--- config.mk ---
export PLATFORM = asap7
export DESIGN_NAME = mem_router
export DESIGN_NICKNAME = d
export VERILOG_FILES = /design/src/rtl/mem_router.sv
export SDC_FILE = /design/constraint.sdc
export NUM_CORES = 1
export LEC_CHECK = 0
export BUFFER_PORTS_ARGS = -buffer_cell BUFx2_ASAP7_75t_R
export CELL_PAD_IN_SITES_DETAIL_PLACEMENT = 1
export CELL_PAD_IN_SITES_GLOBAL_PLACEMENT = 1
export CORE_MARGIN = 2
export CORE_UTILIZATION = 37
export CORNER = TC
export DETAILED_ROUTE_END_ITERATION = 8
export PLACE_DENSITY = 0.95
export SLEW_MARGIN = 20
export SYNTH_ARGS = -nofsm -noshare
export SYNTH_HDL_FRONTEND = slang
export SYNTH_SLANG_ARGS = --single-unit
export TNS_END_PERCENT = 100
--- constraint.sdc ---
# times in ps, capacitances in fF
create_clock -name clk -period 680 [get_ports clk]
set_clock_uncertainty 5 [all_clocks]
set_input_delay 34 -clock clk [delete_from_list [all_inputs] [get_ports clk]]
set_output_delay 34 -clock clk [all_outputs]
set_load 2 [all_outputs]
--- src/rtl/mem_router.sv ---
// Routes the arbiter's single memory port to RAM, UART or timer by address decode,
// issuing a one-cycle slave request and returning ready/rdata, or an error response.
module mem_router #(
    parameter logic [31:0] RAM_BASE   = 32'h0000_0000,
    parameter logic [31:0] RAM_MASK   = 32'hFFF0_0000,
    parameter logic [31:0] UART_BASE  = 32'h1000_0000,
    parameter logic [31:0] UART_MASK  = 32'hFFFF_F000,
    parameter logic [31:0] TIMER_BASE = 32'h2000_0000,
    parameter logic [31:0] TIMER_MASK = 32'hFFFF_0000,
    parameter int unsigned TIMEOUT    = 1024
) (
    input  logic        clk,
    input  logic        rst,
    input  logic        memory_valid,
    input  logic        memory_instr,
    input  logic [31:0] memory_addr,
    input  logic [31:0] memory_wdata,
    input  logic [3:0]  memory_wstrb,
    output logic [31:0] memory_rdata,
    output logic        memory_ready,
    output logic        memory_error,
    output logic        slv_instr,
    output logic [31:0] slv_addr,
    output logic [31:0] slv_wdata,
    output logic [3:0]  slv_wstrb,
    output logic        ram_valid,
    output logic        uart_valid,
    output logic        timer_valid,
    input  logic        ram_ready,
    input  logic        uart_ready,
    input  logic        timer_ready,
    input  logic [31:0] ram_rdata,
    input  logic [31:0] uart_rdata,
    input  logic [31:0] timer_rdata
);

    typedef enum logic [1:0] {IDLE, REQ, WAIT, ERR} state_t;
    typedef enum logic [1:0] {SEL_NONE, SEL_RAM, SEL_UART, SEL_TIMER} sel_t;

    localparam int CW = (TIMEOUT > 0) ? $clog2(TIMEOUT + 1) : 1;
    localparam logic [CW-1:0] CNT_MAX = CW'(TIMEOUT);

    state_t        state_q, state_d;
    sel_t          sel_q, sel_d;
    logic [CW-1:0] cnt_q, cnt_d;
    logic          instr_q, instr_d;
    logic [31:0]   addr_q, addr_d;
    logic [31:0]   wdata_q, wdata_d;
    logic [3:0]    wstrb_q, wstrb_d;

    logic          hitRam, hitUart, hitTimer;
    logic          selReady, timeoutHit;
    logic [31:0]   selRdata;
    logic [CW-1:0] cntInc;

    assign slv_instr = instr_q;
    assign slv_addr  = addr_q;
    assign slv_wdata = wdata_q;
    assign slv_wstrb = wstrb_q;

    assign hitRam   = (memory_addr & RAM_MASK)   == RAM_BASE;
    assign hitUart  = (memory_addr & UART_MASK)  == UART_BASE;
    assign hitTimer = (memory_addr & TIMER_MASK) == TIMER_BASE;

    // Only the latched selection may complete a transaction; other readies are ignored.
    always_comb begin
        selReady = 1'b0;
        selRdata = 32'h0;
        case (sel_q)
            SEL_RAM:   begin selReady = ram_ready;   selRdata = ram_rdata;   end
            SEL_UART:  begin selReady = uart_ready;  selRdata = uart_rdata;  end
            SEL_TIMER: begin selReady = timer_ready; selRdata = timer_rdata; end
            default:   begin selReady = 1'b0;        selRdata = 32'h0;       end
        endcase
    end

    // Counter saturates at TIMEOUT; with TIMEOUT=0 it never matches and WAIT holds forever.
    assign cntInc     = (cnt_q == CNT_MAX) ? cnt_q : cnt_q + CW'(1);
    assign timeoutHit = (TIMEOUT != 0) && (cnt_q == CNT_MAX);

    always_comb begin
        state_d      = state_q;
        sel_d        = sel_q;
        cnt_d        = cnt_q;
        instr_d      = instr_q;
        addr_d       = addr_q;
        wdata_d      = wdata_q;
        wstrb_d      = wstrb_q;
        memory_ready = 1'b0;
        memory_error = 1'b0;
        memory_rdata = 32'h0;
        ram_valid    = 1'b0;
        uart_valid   = 1'b0;
        timer_valid  = 1'b0;
        case (state_q)
            IDLE: begin
                if (memory_valid) begin
                    instr_d = memory_instr;
                    addr_d  = memory_addr;
                    wdata_d = memory_wdata;
                    wstrb_d = memory_wstrb;
                    cnt_d   = '0;
                    state_d = REQ;
                    if (hitRam) begin
                        sel_d = SEL_RAM;
                    end else if (hitUart && !memory_instr) begin
                        sel_d = SEL_UART;
                    end else if (!hitUart && hitTimer && !memory_instr) begin
                        sel_d = SEL_TIMER;
                    end else begin
                        sel_d   = SEL_NONE;
                        state_d = ERR;
                    end
                end
            end
            REQ: begin
                ram_valid   = (sel_q == SEL_RAM);
                uart_valid  = (sel_q == SEL_UART);
                timer_valid = (sel_q == SEL_TIMER);
                cnt_d       = cntInc;
                if (selReady) begin
                    memory_ready = 1'b1;
                    memory_rdata = selRdata;
                    sel_d        = SEL_NONE;
                    state_d      = IDLE;
                end else begin
                    state_d = WAIT;
                end
            end
            WAIT: begin
                cnt_d = cntInc;
                if (selReady) begin
                    memory_ready = 1'b1;
                    memory_rdata = selRdata;
                    sel_d        = SEL_NONE;
                    state_d      = IDLE;
                end else if (timeoutHit) begin
                    memory_ready = 1'b1;
                    memory_error = 1'b1;
                    sel_d        = SEL_NONE;
                    state_d      = IDLE;
                end
            end
            ERR: begin
                memory_ready = 1'b1;
                memory_error = 1'b1;
                sel_d        = SEL_NONE;
                state_d      = IDLE;
            end
            default: begin
                sel_d   = SEL_NONE;
                state_d = IDLE;
            end
        endcase
    end

    always_ff @(posedge clk) begin
        if (!rst) begin
            state_q <= IDLE;
            sel_q   <= SEL_NONE;
            cnt_q   <= '0;
            instr_q <= 1'b0;
            addr_q  <= 32'h0;
            wdata_q <= 32'h0;
            wstrb_q <= 4'h0;
        end else begin
            state_q <= state_d;
            sel_q   <= sel_d;
            cnt_q   <= cnt_d;
            instr_q <= instr_d;
            addr_q  <= addr_d;
            wdata_q <= wdata_d;
            wstrb_q <= wstrb_d;
        end
    end

endmodule

======== Word-level counts from Yosys, hierarchy flattened ========
Index checks and enable logic that the tools add are counted.
W data, S select, Z words.
cells by class
  equality and inequality tests ........... 13
  divide/modulo/power cells ............... 0
  multiplexer cells ....................... 30
  reductions and logical operators ........ 13
  add/sub/neg operators ................... 1
  order comparisons ....................... 0
  multipliers ............................. 0
  shifts and indexed selects .............. 0
  bitwise logic cells ..................... 0
operators by type and width
  kind                     count
  $pmux W32 S3             1
  $mux W32                 2
  $logic_not A32 Y1        1
  $mux W2                  12
  $mux W11                 2
  $pmux W11 S2             1
  $eq A20 B17 Y1 const B   1
  $eq A16 B14 Y1 const B   1
  $pmux W2 S4              2
  $add A11 B1 Y11 const B  1
  $eq A11 B11 Y1 const B   1
  $eq A2 B2 Y1 const B     4
  $mux W1                  7
  $ne A2 B2 Y1 const B     3
  $pmux W1 S3              2
  $reduce_and A3 Y1        2
  $eq A2 B1 Y1 const B     2
  $reduce_and A2 Y1        2
  $logic_and A1 B1 Y1      3
  $ne A3 B3 Y1 const B     1
  $logic_not A1 Y1         2
  $logic_not A2 Y1         1
  $pmux W1 S2              1
  $reduce_bool A2 Y1       1
  $reduce_or A2 Y1         1
word-level totals
  input bits .............................. 171
  RAM bits ................................ 0
  register bits after elaboration ......... 84
  memory bits (read-only) ................. 0
  memories ................................ 0
  output and inout bits ................... 106
  bits in latches ......................... 0
  word-level logic and storage cells ...... 64

======== Depth between registers and ports, before layout ========
Gate-level depths: netlist of run 1.
  depth in word-level cells ............... 9
  depth in mapped cells ................... 7

======== Least setup slack after synthesis of run 1 ========
Ideal clock, no wire load.
  path kind ............................... reg-to-reg
  from .................................... reg cnt_q[0]
  to ...................................... reg cnt_q[10]
  cell stages (with the launch flop) ...... 8
  setup slack ............................. 382.4 ps
  arrival time ............................ 272.5 ps
  required time ........................... 654.8 ps
  setup time .............................. 20.2 ps
  cells stage by stage .................... DFFHQNx1 AND2x4 AND5x2 OA21x2 BUFx6f OR5x2 XNOR2x1 AND3x2
between the ends
  word-level cells in the longest chain between the ends .. 3
  elaborated cells between the ends (all ways) .. 6
RTL lines
  what                                               RTL line  RTL
  from (decl)                                        45        logic [CW-1:0] cnt_q, cnt_d;
  from (signal assigned)                             169       cnt_q <= cnt_d;
  $add A11 B1 Y11 or $eq A11 B11 Y1 (tied branches)  78        assign cntInc = (cnt_q == CNT_MAX) ? cnt_q : cnt_q + CW'(1);
  $mux W11 or $ne A2 B2 Y1 (tied branches)           -
  $pmux W11 S2 or $reduce_and A3 Y1 (tied branches)  -
Parallel ways exist; a longest one is shown, timed or not. The select of a mux whose other input is x is not followed.
A chain may end at the register's enable or synchronous reset.

======== Worst setup path after layout of run 1 ========
  from .................................... reg sel_q[1]
  to ...................................... out memory_rdata[6]
between the ends
  word-level cells in the longest chain between the ends .. 4
  elaborated cells between the ends (all ways) .. 7
RTL lines
  what                                          RTL line  RTL
  from (decl)                                   44        sel_t sel_q, sel_d;
  from (signal assigned)                        168       sel_q <= sel_d;
  $eq A2 B2 Y1 or $eq A2 B1 Y1 (tied branches)  69        case (sel_q)
  $pmux W32 S3 or $pmux W1 S3 (tied branches)   69
  $mux W32 (*)                                  121, 132
  $mux W32 (*)                                  -
  to (decl)                                     19        output logic [31:0] memory_rdata,
Every way passes the cells marked *; elsewhere a longest branch is shown, timed or not.

==> results of run 1 <==
==> power by group through the flow <==
stage	clock network (mW)	logic [mW]	registers, mW
after floorplan	0	0.0746	0.175
after global placement	0	0.109	0.175
after detailed placement	0	0.110	0.175
after CTS	0.109	0.118	0.169
after global routing	0.113	0.125	0.170
final	0.108	0.120	0.170
==> cell families after synthesis <==
| group | synth area share |
|---|---|
| AND/OR/NAND/NOR | 0.175 |
| AO/OA/AOI/OAI | 0.342 |
| buffers and inverters | 0.108 |
| XOR/XNOR | 0.0102 |
| flip-flops | 0.364 |
==> layout make-up <==
cell class,count,area (um^2)
Clock buffer,11,1.56
Clock inverter,5,0.962
Fill cell,1362,82.6
Inverter,81,3.56
Multi-Input combinational cell,348,35.5
Sequential cell,84,24.5
Tap cell,98,2.86
Timing Repair Buffer,351,25.7
==> placed cells by master (no fill, tap or decap), drive strengths merged <==
cell type	netlist	final
NAND2	11	11
OR4	8	8
OR5	3	3
OR3	9	9
OA21	4	4
OA211	69	69
CKINVDC	0	2
XNOR2	2	2
BUF	50	362
OAI21	3	3
AO21	104	104
AND4	8	8
AO211	1	1
XOR2	2	2
AND5	1	1
AOI221	1	1
AOI21	1	1
DFFHQN	84	84
AND2	72	72
AOI211	2	2
AND3	8	8
INV	81	84
AO22	32	32
OR2	3	3
NOR2	4	4
==> routing by layer <==
layer / share of wire / vias up
M2: 0.34 / 3563
M6: 0 / 0
M4: 0.20 / 106
M5: 0.046 / 0
M3: 0.41 / 598
M1: - / 2564
M7: 0 / -
==> final timing paths <==
kind / startpoint / depth (start not counted) / slack, ps / endpoint
worst max register to register: state_q[1] / 5 / 280 / slv_wdata[16]
worst min-delay path: memory_wdata[30] / 3 / 8 / slv_wdata[30]
worst min register to register: cnt_q[7] / 2 / 64 / cnt_q[7]
worst max-delay path: sel_q[1] / 6 / 185 / memory_rdata[6]
==> stage by stage <==
step                      cell area (um^2)  hold WS (ps)  power [mW]
after global placement                87.0          64.1       0.284
after CTS                             94.6          5.82       0.396
after global routing                  94.6          3.71       0.408
after floorplan                       67.2          38.2       0.249
final                                 94.6          7.69       0.398
after detailed placement              87.0          64.1       0.286
==> worst min-delay path, cell delays in order <==
cell     delay, ps
BUFx2           15
BUFx2           17
OA211x2         30
==> flip-flops by register name, indices dropped and copies added, names as in the netlist <==
signal,count
cnt_q,11
slv_wdata,32
state_q,2
slv_wstrb,4
slv_addr,32
sel_q,2
slv_instr,1
==> what timing repair did <==
item | 4_1_cts | 5_1_grt
hold buffers | 69 | 0
hold endpoints to repair | 70 | 0
resized for setup | 0 | 0
endpoints found under the setup margin | 0 | 0
==> cells in the mapped netlist, types with 2 or more instances <==
library cell  number
OR4x1              8
AND2x2            71
OR5x1              2
AO21x1           104
OR3x1              9
NAND2x1           11
AND3x1             5
AND4x1             7
OAI21x1            3
AO22x1            32
OA211x2           69
BUFx2             48
XOR2x1             2
OR2x2              3
DFFHQNx1          84
AOI211x1           2
AND3x2             3
INVx1             80
NOR2x1             4
OA21x2             4
==> results.py, run 1 <==
metrics = {
    "floorplan": {
        "die_h_um": 17.5,
        "coreArea_um2": 177,
        "chipWidth_um": 17.5,
        "die-area_um2": 306,
        "io-pin-count": 277,
        "placementRows": 49,
        "initial_core_util": 0.380,
    },
    "routing": {
        "via_per_inst": 6.98,
        "drc": 0,
        "totalWireLength_um": 2680,
        "vias": 6831,
        "m4_wirelength_um": 547,
        "drtIter0Drc": 173,
        "route.m3.wl_um": 1090,
        "ant_nets": 0,
        "m2Wirelength_um": 914,
        "dr.pass1.iters": 4,
        "wl_per_cell_um": 2.74,
    },
    "worst_setup_path": {
        "slowest_delay_ps": 83,
        "cp_data_arrival_time_ps": 456,
        "critical-path-top-delay-family": "simple AND/OR/NAND/NOR gates",
        "critPathKind": "register to output port",
        "slowest_stage": "INVx1",
        "critPathBufInv": 2,
        "end_kind": "output port",
        "critPathLaunchType": "register",
        "cp_max_fo": 34,
        "cp_data_required_time_ps": 641,
        "crit_chain": "INVx1 > AO21x1 > NAND2x1 > NOR2x1 > AND2x2 > BUFx2",
    },
    "timing": {
        "period_minus_slack_ps": 495,
        "fmax_mhz": 2020,
        "rsz0062_at_grt": "no",
        "timing.final.crit_share": 0.728,
        "worst_pin_slew_ps": 230,
        "hold_viol_final": 0,
        "slew_viol_final": 0,
        "fin_ws_ps": 185,
        "max-slew-margin-rel": 0.282,
        "fin_setup_tns_ps": 0,
        "setup_viol_count_final": 0,
    },
    "synthesis": {
        "yosysWarnings": 1,
        "synthTopCellsByArea": "DFFHQNx1 (36%), AO21x1 (14%), OA211x2 (12%)",
        "syn_inst": 563,
        "syn_area_um2": 67.2,
        "syn_avg_cell_area_um2": 0.119,
        "synthesis.nets": 734,
        "synthFlopType": "DFFHQNx1",
        "async_flop_share": 0,
        "ys_seq_elements": 84,
        "synth_top_cell_area_share": 0.364,
        "synth_cell_types": 32,
        "post-synth-top-area-cell": "DFFHQNx1",
        "synth-seq-area-share": 0.364,
    },
    "clocking": {
        "root_buffer": "BUFx4",
        "cts_setup_buffers": 0,
        "tritoncts": "built",
        "clk_pin_slew_ps": 31,
        "clock-sinks": 84,
        "clk_latency_ps": 65,
        "ctsHtreeMaxLevel": 3,
        "cts_buffers": 9,
        "clk_path_buf_depth": 2,
    },
    "grt": {
        "busiest_layer": "M2",
        "grt_pass1_wl_um": 3870,
        "grt_use_m3": 0.183,
        "gr-usage-all-layers": 0.101,
        "grt_remaining_overflow": 0,
        "grt_max_degree": 81,
        "grt_pass1_vias": 6387,
        "m4_usage": 0.0864,
        "grt_use_m2": 0.203,
    },
    "power": {
        "power.leakage_nw": 85.7,
        "seq_power_share": 0.427,
        "swShare": 0.302,
        "combPwrFrac": 0.301,
        "switchingPower_uw": 120,
        "powerDensity_nw_per_um2": 4200,
        "p_int_uw": 277,
        "vdd_drop_max_uv": 1520,
        "p_clk_frac": 0.272,
    },
    "status": {
        "status": "complete, no violations",
    },
    "cells_and_area": {
        "area.growth.synth_to_final_pct": 40.6,
        "antenna_cells": 0,
        "final_nets": 1046,
        "utilization": 0.534,
        "drive_above_1_share": 0.595,
        "instances_no_fill": 978,
    },
    "place": {
        "dp_cells": 893,
        "io_buffers": 276,
        "preCtsSetupSlack_ps": 257,
        "dpl.hpwl_um": 1910,
        "place_congestion": 0.567,
    },
    "job": {
        "max_cap_viol_count": 0,
    },
    "worst_hold_path": {
        "hold_path.class": "input port to register",
    },
}
Power figures use the tool's default switching activity.
==> run 2, diff against run 1 <==
- ABC_AREA: unset -> 1
- CORE_UTILIZATION: 37 -> 31
- PLACE_DENSITY: 0.95 -> 0.87
- clock period: 680 -> 430 ps (I/O delays scaled with it)
==> results.py, run 2 <==
metrics = {
    "status": {
        "status": "complete, but fails checks",
        "violations": "hold timing",
    },
    "timing": {
        "fin_setup_tns_ps": 0,
        "max-slew-margin-rel": 0.563,
        "fin_ws_ps": 22.2,
        "fmax_mhz": 2450,
        "timing.final.crit_share": 0.948,
        "period_minus_slack_ps": 408,
        "rsz0062_at_grt": "no",
        "whs_ps": -0.0316,
        "slew_viol_final": 0,
        "setup_viol_count_final": 0,
        "worst_pin_slew_ps": 140,
        "hold_viol_final": 1,
    },
    "routing": {
        "vias": 6698,
        "via_per_inst": 6.27,
        "dr.pass1.iters": 4,
        "ant_nets": 0,
        "wl_per_cell_um": 2.57,
        "drc": 0,
        "totalWireLength_um": 2740,
        "drtIter0Drc": 124,
    },
    "grt": {
        "grt_pass1_vias": 6635,
        "grt_pass1_wl_um": 3960,
        "gr-usage-all-layers": 0.0923,
        "grt_remaining_overflow": 0,
        "grt_max_degree": 48,
    },
    "synthesis": {
        "synthTopCellsByArea": "DFFHQNx1 (37%), AO22x1 (13%), OA21x2 (7.0%)",
        "synth_top_cell_area_share": 0.373,
        "ys_top_cells_by_count": "INVx1 (93), DFFHQNx1 (84), AO22x1 (65)",
        "syn_avg_cell_area_um2": 0.126,
        "synthFlopType": "DFFHQNx1",
        "yosys.cell_count.top_type": "INVx1",
        "syn_area_um2": 65.8,
        "synthesis.nets": 691,
        "synth_cell_types": 29,
        "ys_seq_elements": 84,
        "syn_inst": 520,
        "post-synth-top-area-cell": "DFFHQNx1",
        "yosysWarnings": 1,
        "async_flop_share": 0,
        "synth-seq-area-share": 0.373,
    },
    "cells_and_area": {
        "antenna_cells": 0,
        "nFillCells": 1580,
        "final_common_cell": "BUFx2",
        "drive_above_1_share": 0.597,
        "multi_input_area_um2": 34.5,
        "post-route-cell-area_um2": 102,
        "area.growth.synth_to_final_pct": 54.9,
        "final_nets": 1129,
        "register_area_um2": 24.5,
        "final_cell_mix": "BUFx2 (450), INVx1 (93), DFFHQNx1 (84)",
        "instances_no_fill": 1068,
    },
    "floorplan": {
        "coreArea_um2": 207,
        "io-pin-count": 277,
        "placementRows": 53,
        "die_h_um": 18.6,
        "initial_core_util": 0.318,
        "chipWidth_um": 18.6,
        "die-area_um2": 345,
    },
    "worst_setup_path": {
        "r2r_cells": 5,
        "critPathLaunchType": "register",
        "r2r_slack_ps": 123,
        "end_kind": "output port",
        "r2r_end": "slv_wdata[31]",
        "cp_max_fo": 19,
        "rr_startpoint": "state_q[0]",
        "cp_data_required_time_ps": 404,
        "critPathKind": "register to output port",
        "cp_data_arrival_time_ps": 381,
    },
    "place": {
        "dpl.hpwl_um": 1880,
        "io_buffers": 276,
        "post_dp_cell_area_um2": 87.4,
        "preCtsSetupSlack_ps": 99.4,
        "dp_cells": 879,
        "place_congestion": 0.539,
    },
    "clocking": {
        "clock-sinks": 84,
        "cts_buffers": 9,
        "ctsHtreeMaxLevel": 3,
        "ctsResizeCount": 0,
        "clk_pin_slew_ps": 26,
        "root_buffer": "BUFx4",
        "tritoncts": "built",
        "clk_latency_ps": 66,
        "clk_path_buf_depth": 2,
    },
    "worst_hold_path": {
        "hold_end": "state_q[0]",
        "hold_path.class": "input port to register",
        "min_from": "memory_valid",
        "hold_depth": 2,
    },
    "power": {
        "powerDensity_nw_per_um2": 5710,
        "power.leakage_nw": 93.0,
        "vdd_drop_max_uv": 2230,
    },
    "job": {
        "max_cap_viol_count": 0,
    },
}
==> run 2: changes by cell type after synthesis, sizes merged, moves of 19 or more <==
cell,previous run,this run
AO21,104,8
BUF,50,29
AO22,32,65
OA21,4,45
AND2,72,27
AOI21,1,28
INV,81,100
OA211,69,2
NOR2,4,46
==> run 2: power breakdown <==
group          total [mW]  leakage [nW]  internal [mW]  switching [mW]
registers           0.262          18.8          0.255         0.00727
logic               0.162          71.8         0.0831          0.0784
clock network       0.158          2.36         0.0702          0.0882
total               0.582          93.0          0.408           0.174
==> run 2: worst max-delay path, cell delays in order (launching register included) <==
cell	delay, ps
DFFHQNx1	70
INVx1	25
NOR2x2	15
NAND2x1	22
NAND3x2	35
NAND2x2	78
NOR2x1	30
BUFx2	29
==> run 2: timing repair <==
item | 4_1_cts | 5_1_grt
hold endpoints to repair | 70 | 17
hold buffers | 157 | 17
setup buffers | 0 | 0
==> run 2: layer usage <==
metal	routed length [um]	global-route usage
M2	929	0.183
M3	1190	0.173
M4	507	0.0694
M5	119	0.0300
M6	0	0
M7	0	0
==> run 2: kinds of logic (layout without fill, tap and decap cells) <==
kind of cell	Yosys count	in the layout	share of synthesized area
buffers and inverters	129	571	0.102
DFF	84	84	0.373
xor gates and xnor gates	1	1	0.00244
and+or+nand+nor	133	133	0.208
AOI/OAI and AO/OA	173	173	0.315
==> run 2: worst max path at each step <==
stage	from	endpoint	depth (start not counted)
2_1_floorplan	sel_q[1]	memory_rdata[15]	7
3_3_place_gp	sel_q[0]	memory_rdata[13]	7
3_5_place_dp	sel_q[0]	memory_rdata[13]	7
4_1_cts	sel_q[0]	memory_rdata[13]	7
5_1_grt	sel_q[0]	memory_rdata[13]	7
6_report	sel_q[0]	memory_rdata[13]	7
==> run 2: layout make-up <==
class / count / share of cell area
flip-flops and latches: 84 / 0.240
clock inverters: 4 / 0.00358
repair buffers: 456 / 0.328
inverters: 100 / 0.0445
well taps: 106 / 0.0303
multi-input cells: 307 / 0.339
clock buffers: 11 / 0.0145
==> run 2: through the flow <==
| stage | power [mW] | hold WS [ps] | utilization |
|---|---|---|---|
| floorplan | 0.347 | 23.6 | - |
| global placement | 0.400 | 40.0 | 0.422 |
| detailed placement | 0.402 | 40.3 | 0.422 |
| CTS | 0.576 | 0.0194 | 0.486 |
| global route | 0.599 | -0.384 | 0.492 |
| finish | 0.582 | -0.0316 | 0.492 |
==> run 3, diff against run 2 <==
- CORE_UTILIZATION: 31 -> 30
- PLACE_DENSITY: 0.87 -> 0.85
==> results.py, run 3 (same netlist as run 2, synthesis figures left out) <==
metrics = {
    "status": {
        "status": "complete, no violations",
    },
    "routing": {
        "drc": 0,
        "m4_wirelength_um": 556,
        "wl_per_cell_um": 2.62,
        "drtIter0Drc": 105,
        "ant_nets": 0,
        "vias": 6717,
        "via_per_inst": 6.34,
        "totalWireLength_um": 2780,
        "m2Wirelength_um": 887,
        "route.m3.wl_um": 1210,
        "dr.pass1.iters": 4,
    },
    "worst_setup_path": {
        "cp_max_fo": 19,
        "crit_start": "sel_q[0]",
        "rr_startpoint": "state_q[0]",
        "critPathKind": "register to output port",
        "cp_data_arrival_time_ps": 385,
        "r2r_cells": 5,
        "critPathLaunchType": "register",
        "crit_path_end": "memory_rdata[12]",
        "end_kind": "output port",
        "r2r_end": "slv_wdata[28]",
        "r2r_slack_ps": 119,
        "cp_data_required_time_ps": 404,
    },
    "floorplan": {
        "die-area_um2": 354,
        "io-pin-count": 277,
        "placementRows": 54,
        "die_h_um": 18.8,
        "initial_core_util": 0.306,
        "chipWidth_um": 18.8,
        "coreArea_um2": 215,
    },
    "clocking": {
        "clk_latency_ps": 65,
        "tritoncts": "built",
        "clk_pin_slew_ps": 28,
        "postCtsHoldBufs": 157,
        "root_buffer": "BUFx4",
        "clk_path_buf_depth": 2,
        "cts_buffers": 9,
        "cts_setup_buffers": 0,
        "ctsHtreeMaxLevel": 3,
        "clock-sinks": 84,
        "ctsResizeCount": 0,
    },
    "cells_and_area": {
        "antenna_cells": 0,
        "final_cell_mix": "BUFx2 (439), INVx1 (93), DFFHQNx1 (84)",
        "area.growth.synth_to_final_pct": 54.4,
        "instances_no_fill": 1060,
        "final_nets": 1118,
        "final_common_cell": "BUFx2",
        "drive_above_1_share": 0.592,
    },
    "grt": {
        "grt_pass1_wl_um": 3950,
        "gr-usage-all-layers": 0.0913,
        "grt_max_degree": 51,
        "grt_remaining_overflow": 0,
        "grt_pass1_vias": 6667,
    },
    "timing": {
        "slew_viol_final": 0,
        "whs_ps": 2.44,
        "rsz0062_at_grt": "no",
        "fin_setup_tns_ps": 0,
        "setup_viol_count_final": 0,
        "hold_viol_final": 0,
        "timing.final.crit_share": 0.957,
        "period_minus_slack_ps": 412,
        "max-slew-margin-rel": 0.568,
        "worst_pin_slew_ps": 138,
        "fin_ws_ps": 18.3,
        "fmax_mhz": 2430,
    },
    "power": {
        "vdd_drop_max_uv": 1970,
        "power.leakage_nw": 92.5,
        "powerDensity_nw_per_um2": 5820,
    },
    "place": {
        "io_buffers": 276,
        "place_congestion": 0.546,
        "preCtsSetupSlack_ps": 92.9,
        "dp_cells": 881,
        "dpl.hpwl_um": 1890,
    },
    "worst_hold_path": {
        "hold_path.class": "input port to register",
    },
    "job": {
        "max_cap_viol_count": 0,
    },
}
## run 3: cell count changes in the layout (fill, tap and decap cells not counted), sizes merged
cell,change
CKINVDC,+1
BUF,-11
## run 3: worst min-delay path by stage
stage	from	cells after the start	to	slack, ps
after global routing	memory_wdata[13]	4	slv_wdata[13]	0.1
after global placement	memory_addr[6]	2	slv_addr[6]	40
after detailed placement	memory_wdata[27]	2	slv_wdata[27]	40
after CTS	memory_addr[1]	4	slv_addr[1]	0.04
final	memory_valid	2	state_q[0]	2
after floorplan	memory_addr[0]	1	slv_addr[0]	24
## run 3: critical path, stage by stage, from the launching register on
cell and delay [ps]:
DFFHQNx1 71, INVx1 26, NOR2x2 15, NAND2x1 22
NAND3x2 33, NAND2x2 81, NOR2x1 30, BUFx2 29
## run 3: final cells by class
type,instances,area (um^2)
well taps,108,3.15
multi-input cells,307,34.5
clock inverters,5,0.671
repair buffers,445,32.6
inverters,100,4.53
flip-flops and latches,84,24.5
fillers,1555,113
clock buffers,11,1.56
## run 3: stage by stage
step           cell area [um^2]  power, mW  utilization
3_3_place_gp               87.4      0.400        0.407
3_5_place_dp               87.4      0.402        0.407
6_report                    102      0.591        0.472
2_1_floorplan              65.8      0.347            -
5_1_grt                     102      0.606        0.472
4_1_cts                     101      0.586        0.470
## run 3: metal layers
layer / global-route usage / vias to the layer above
M7: 0 / -
M6: 0 / 0
M5: 0.0251 / 6
M4: 0.0750 / 118
M3: 0.179 / 499
M2: 0.170 / 3502
M1: - / 2592
## run 3: power by group
group | switching (mW) | internal [mW] | total [mW] | leakage (nW)
registers | 0.00724 | 0.255 | 0.262 | 18.8
logic | 0.0786 | 0.0819 | 0.161 | 71.1
clock network | 0.0907 | 0.0772 | 0.168 | 2.65
total | 0.177 | 0.414 | 0.591 | 92.5
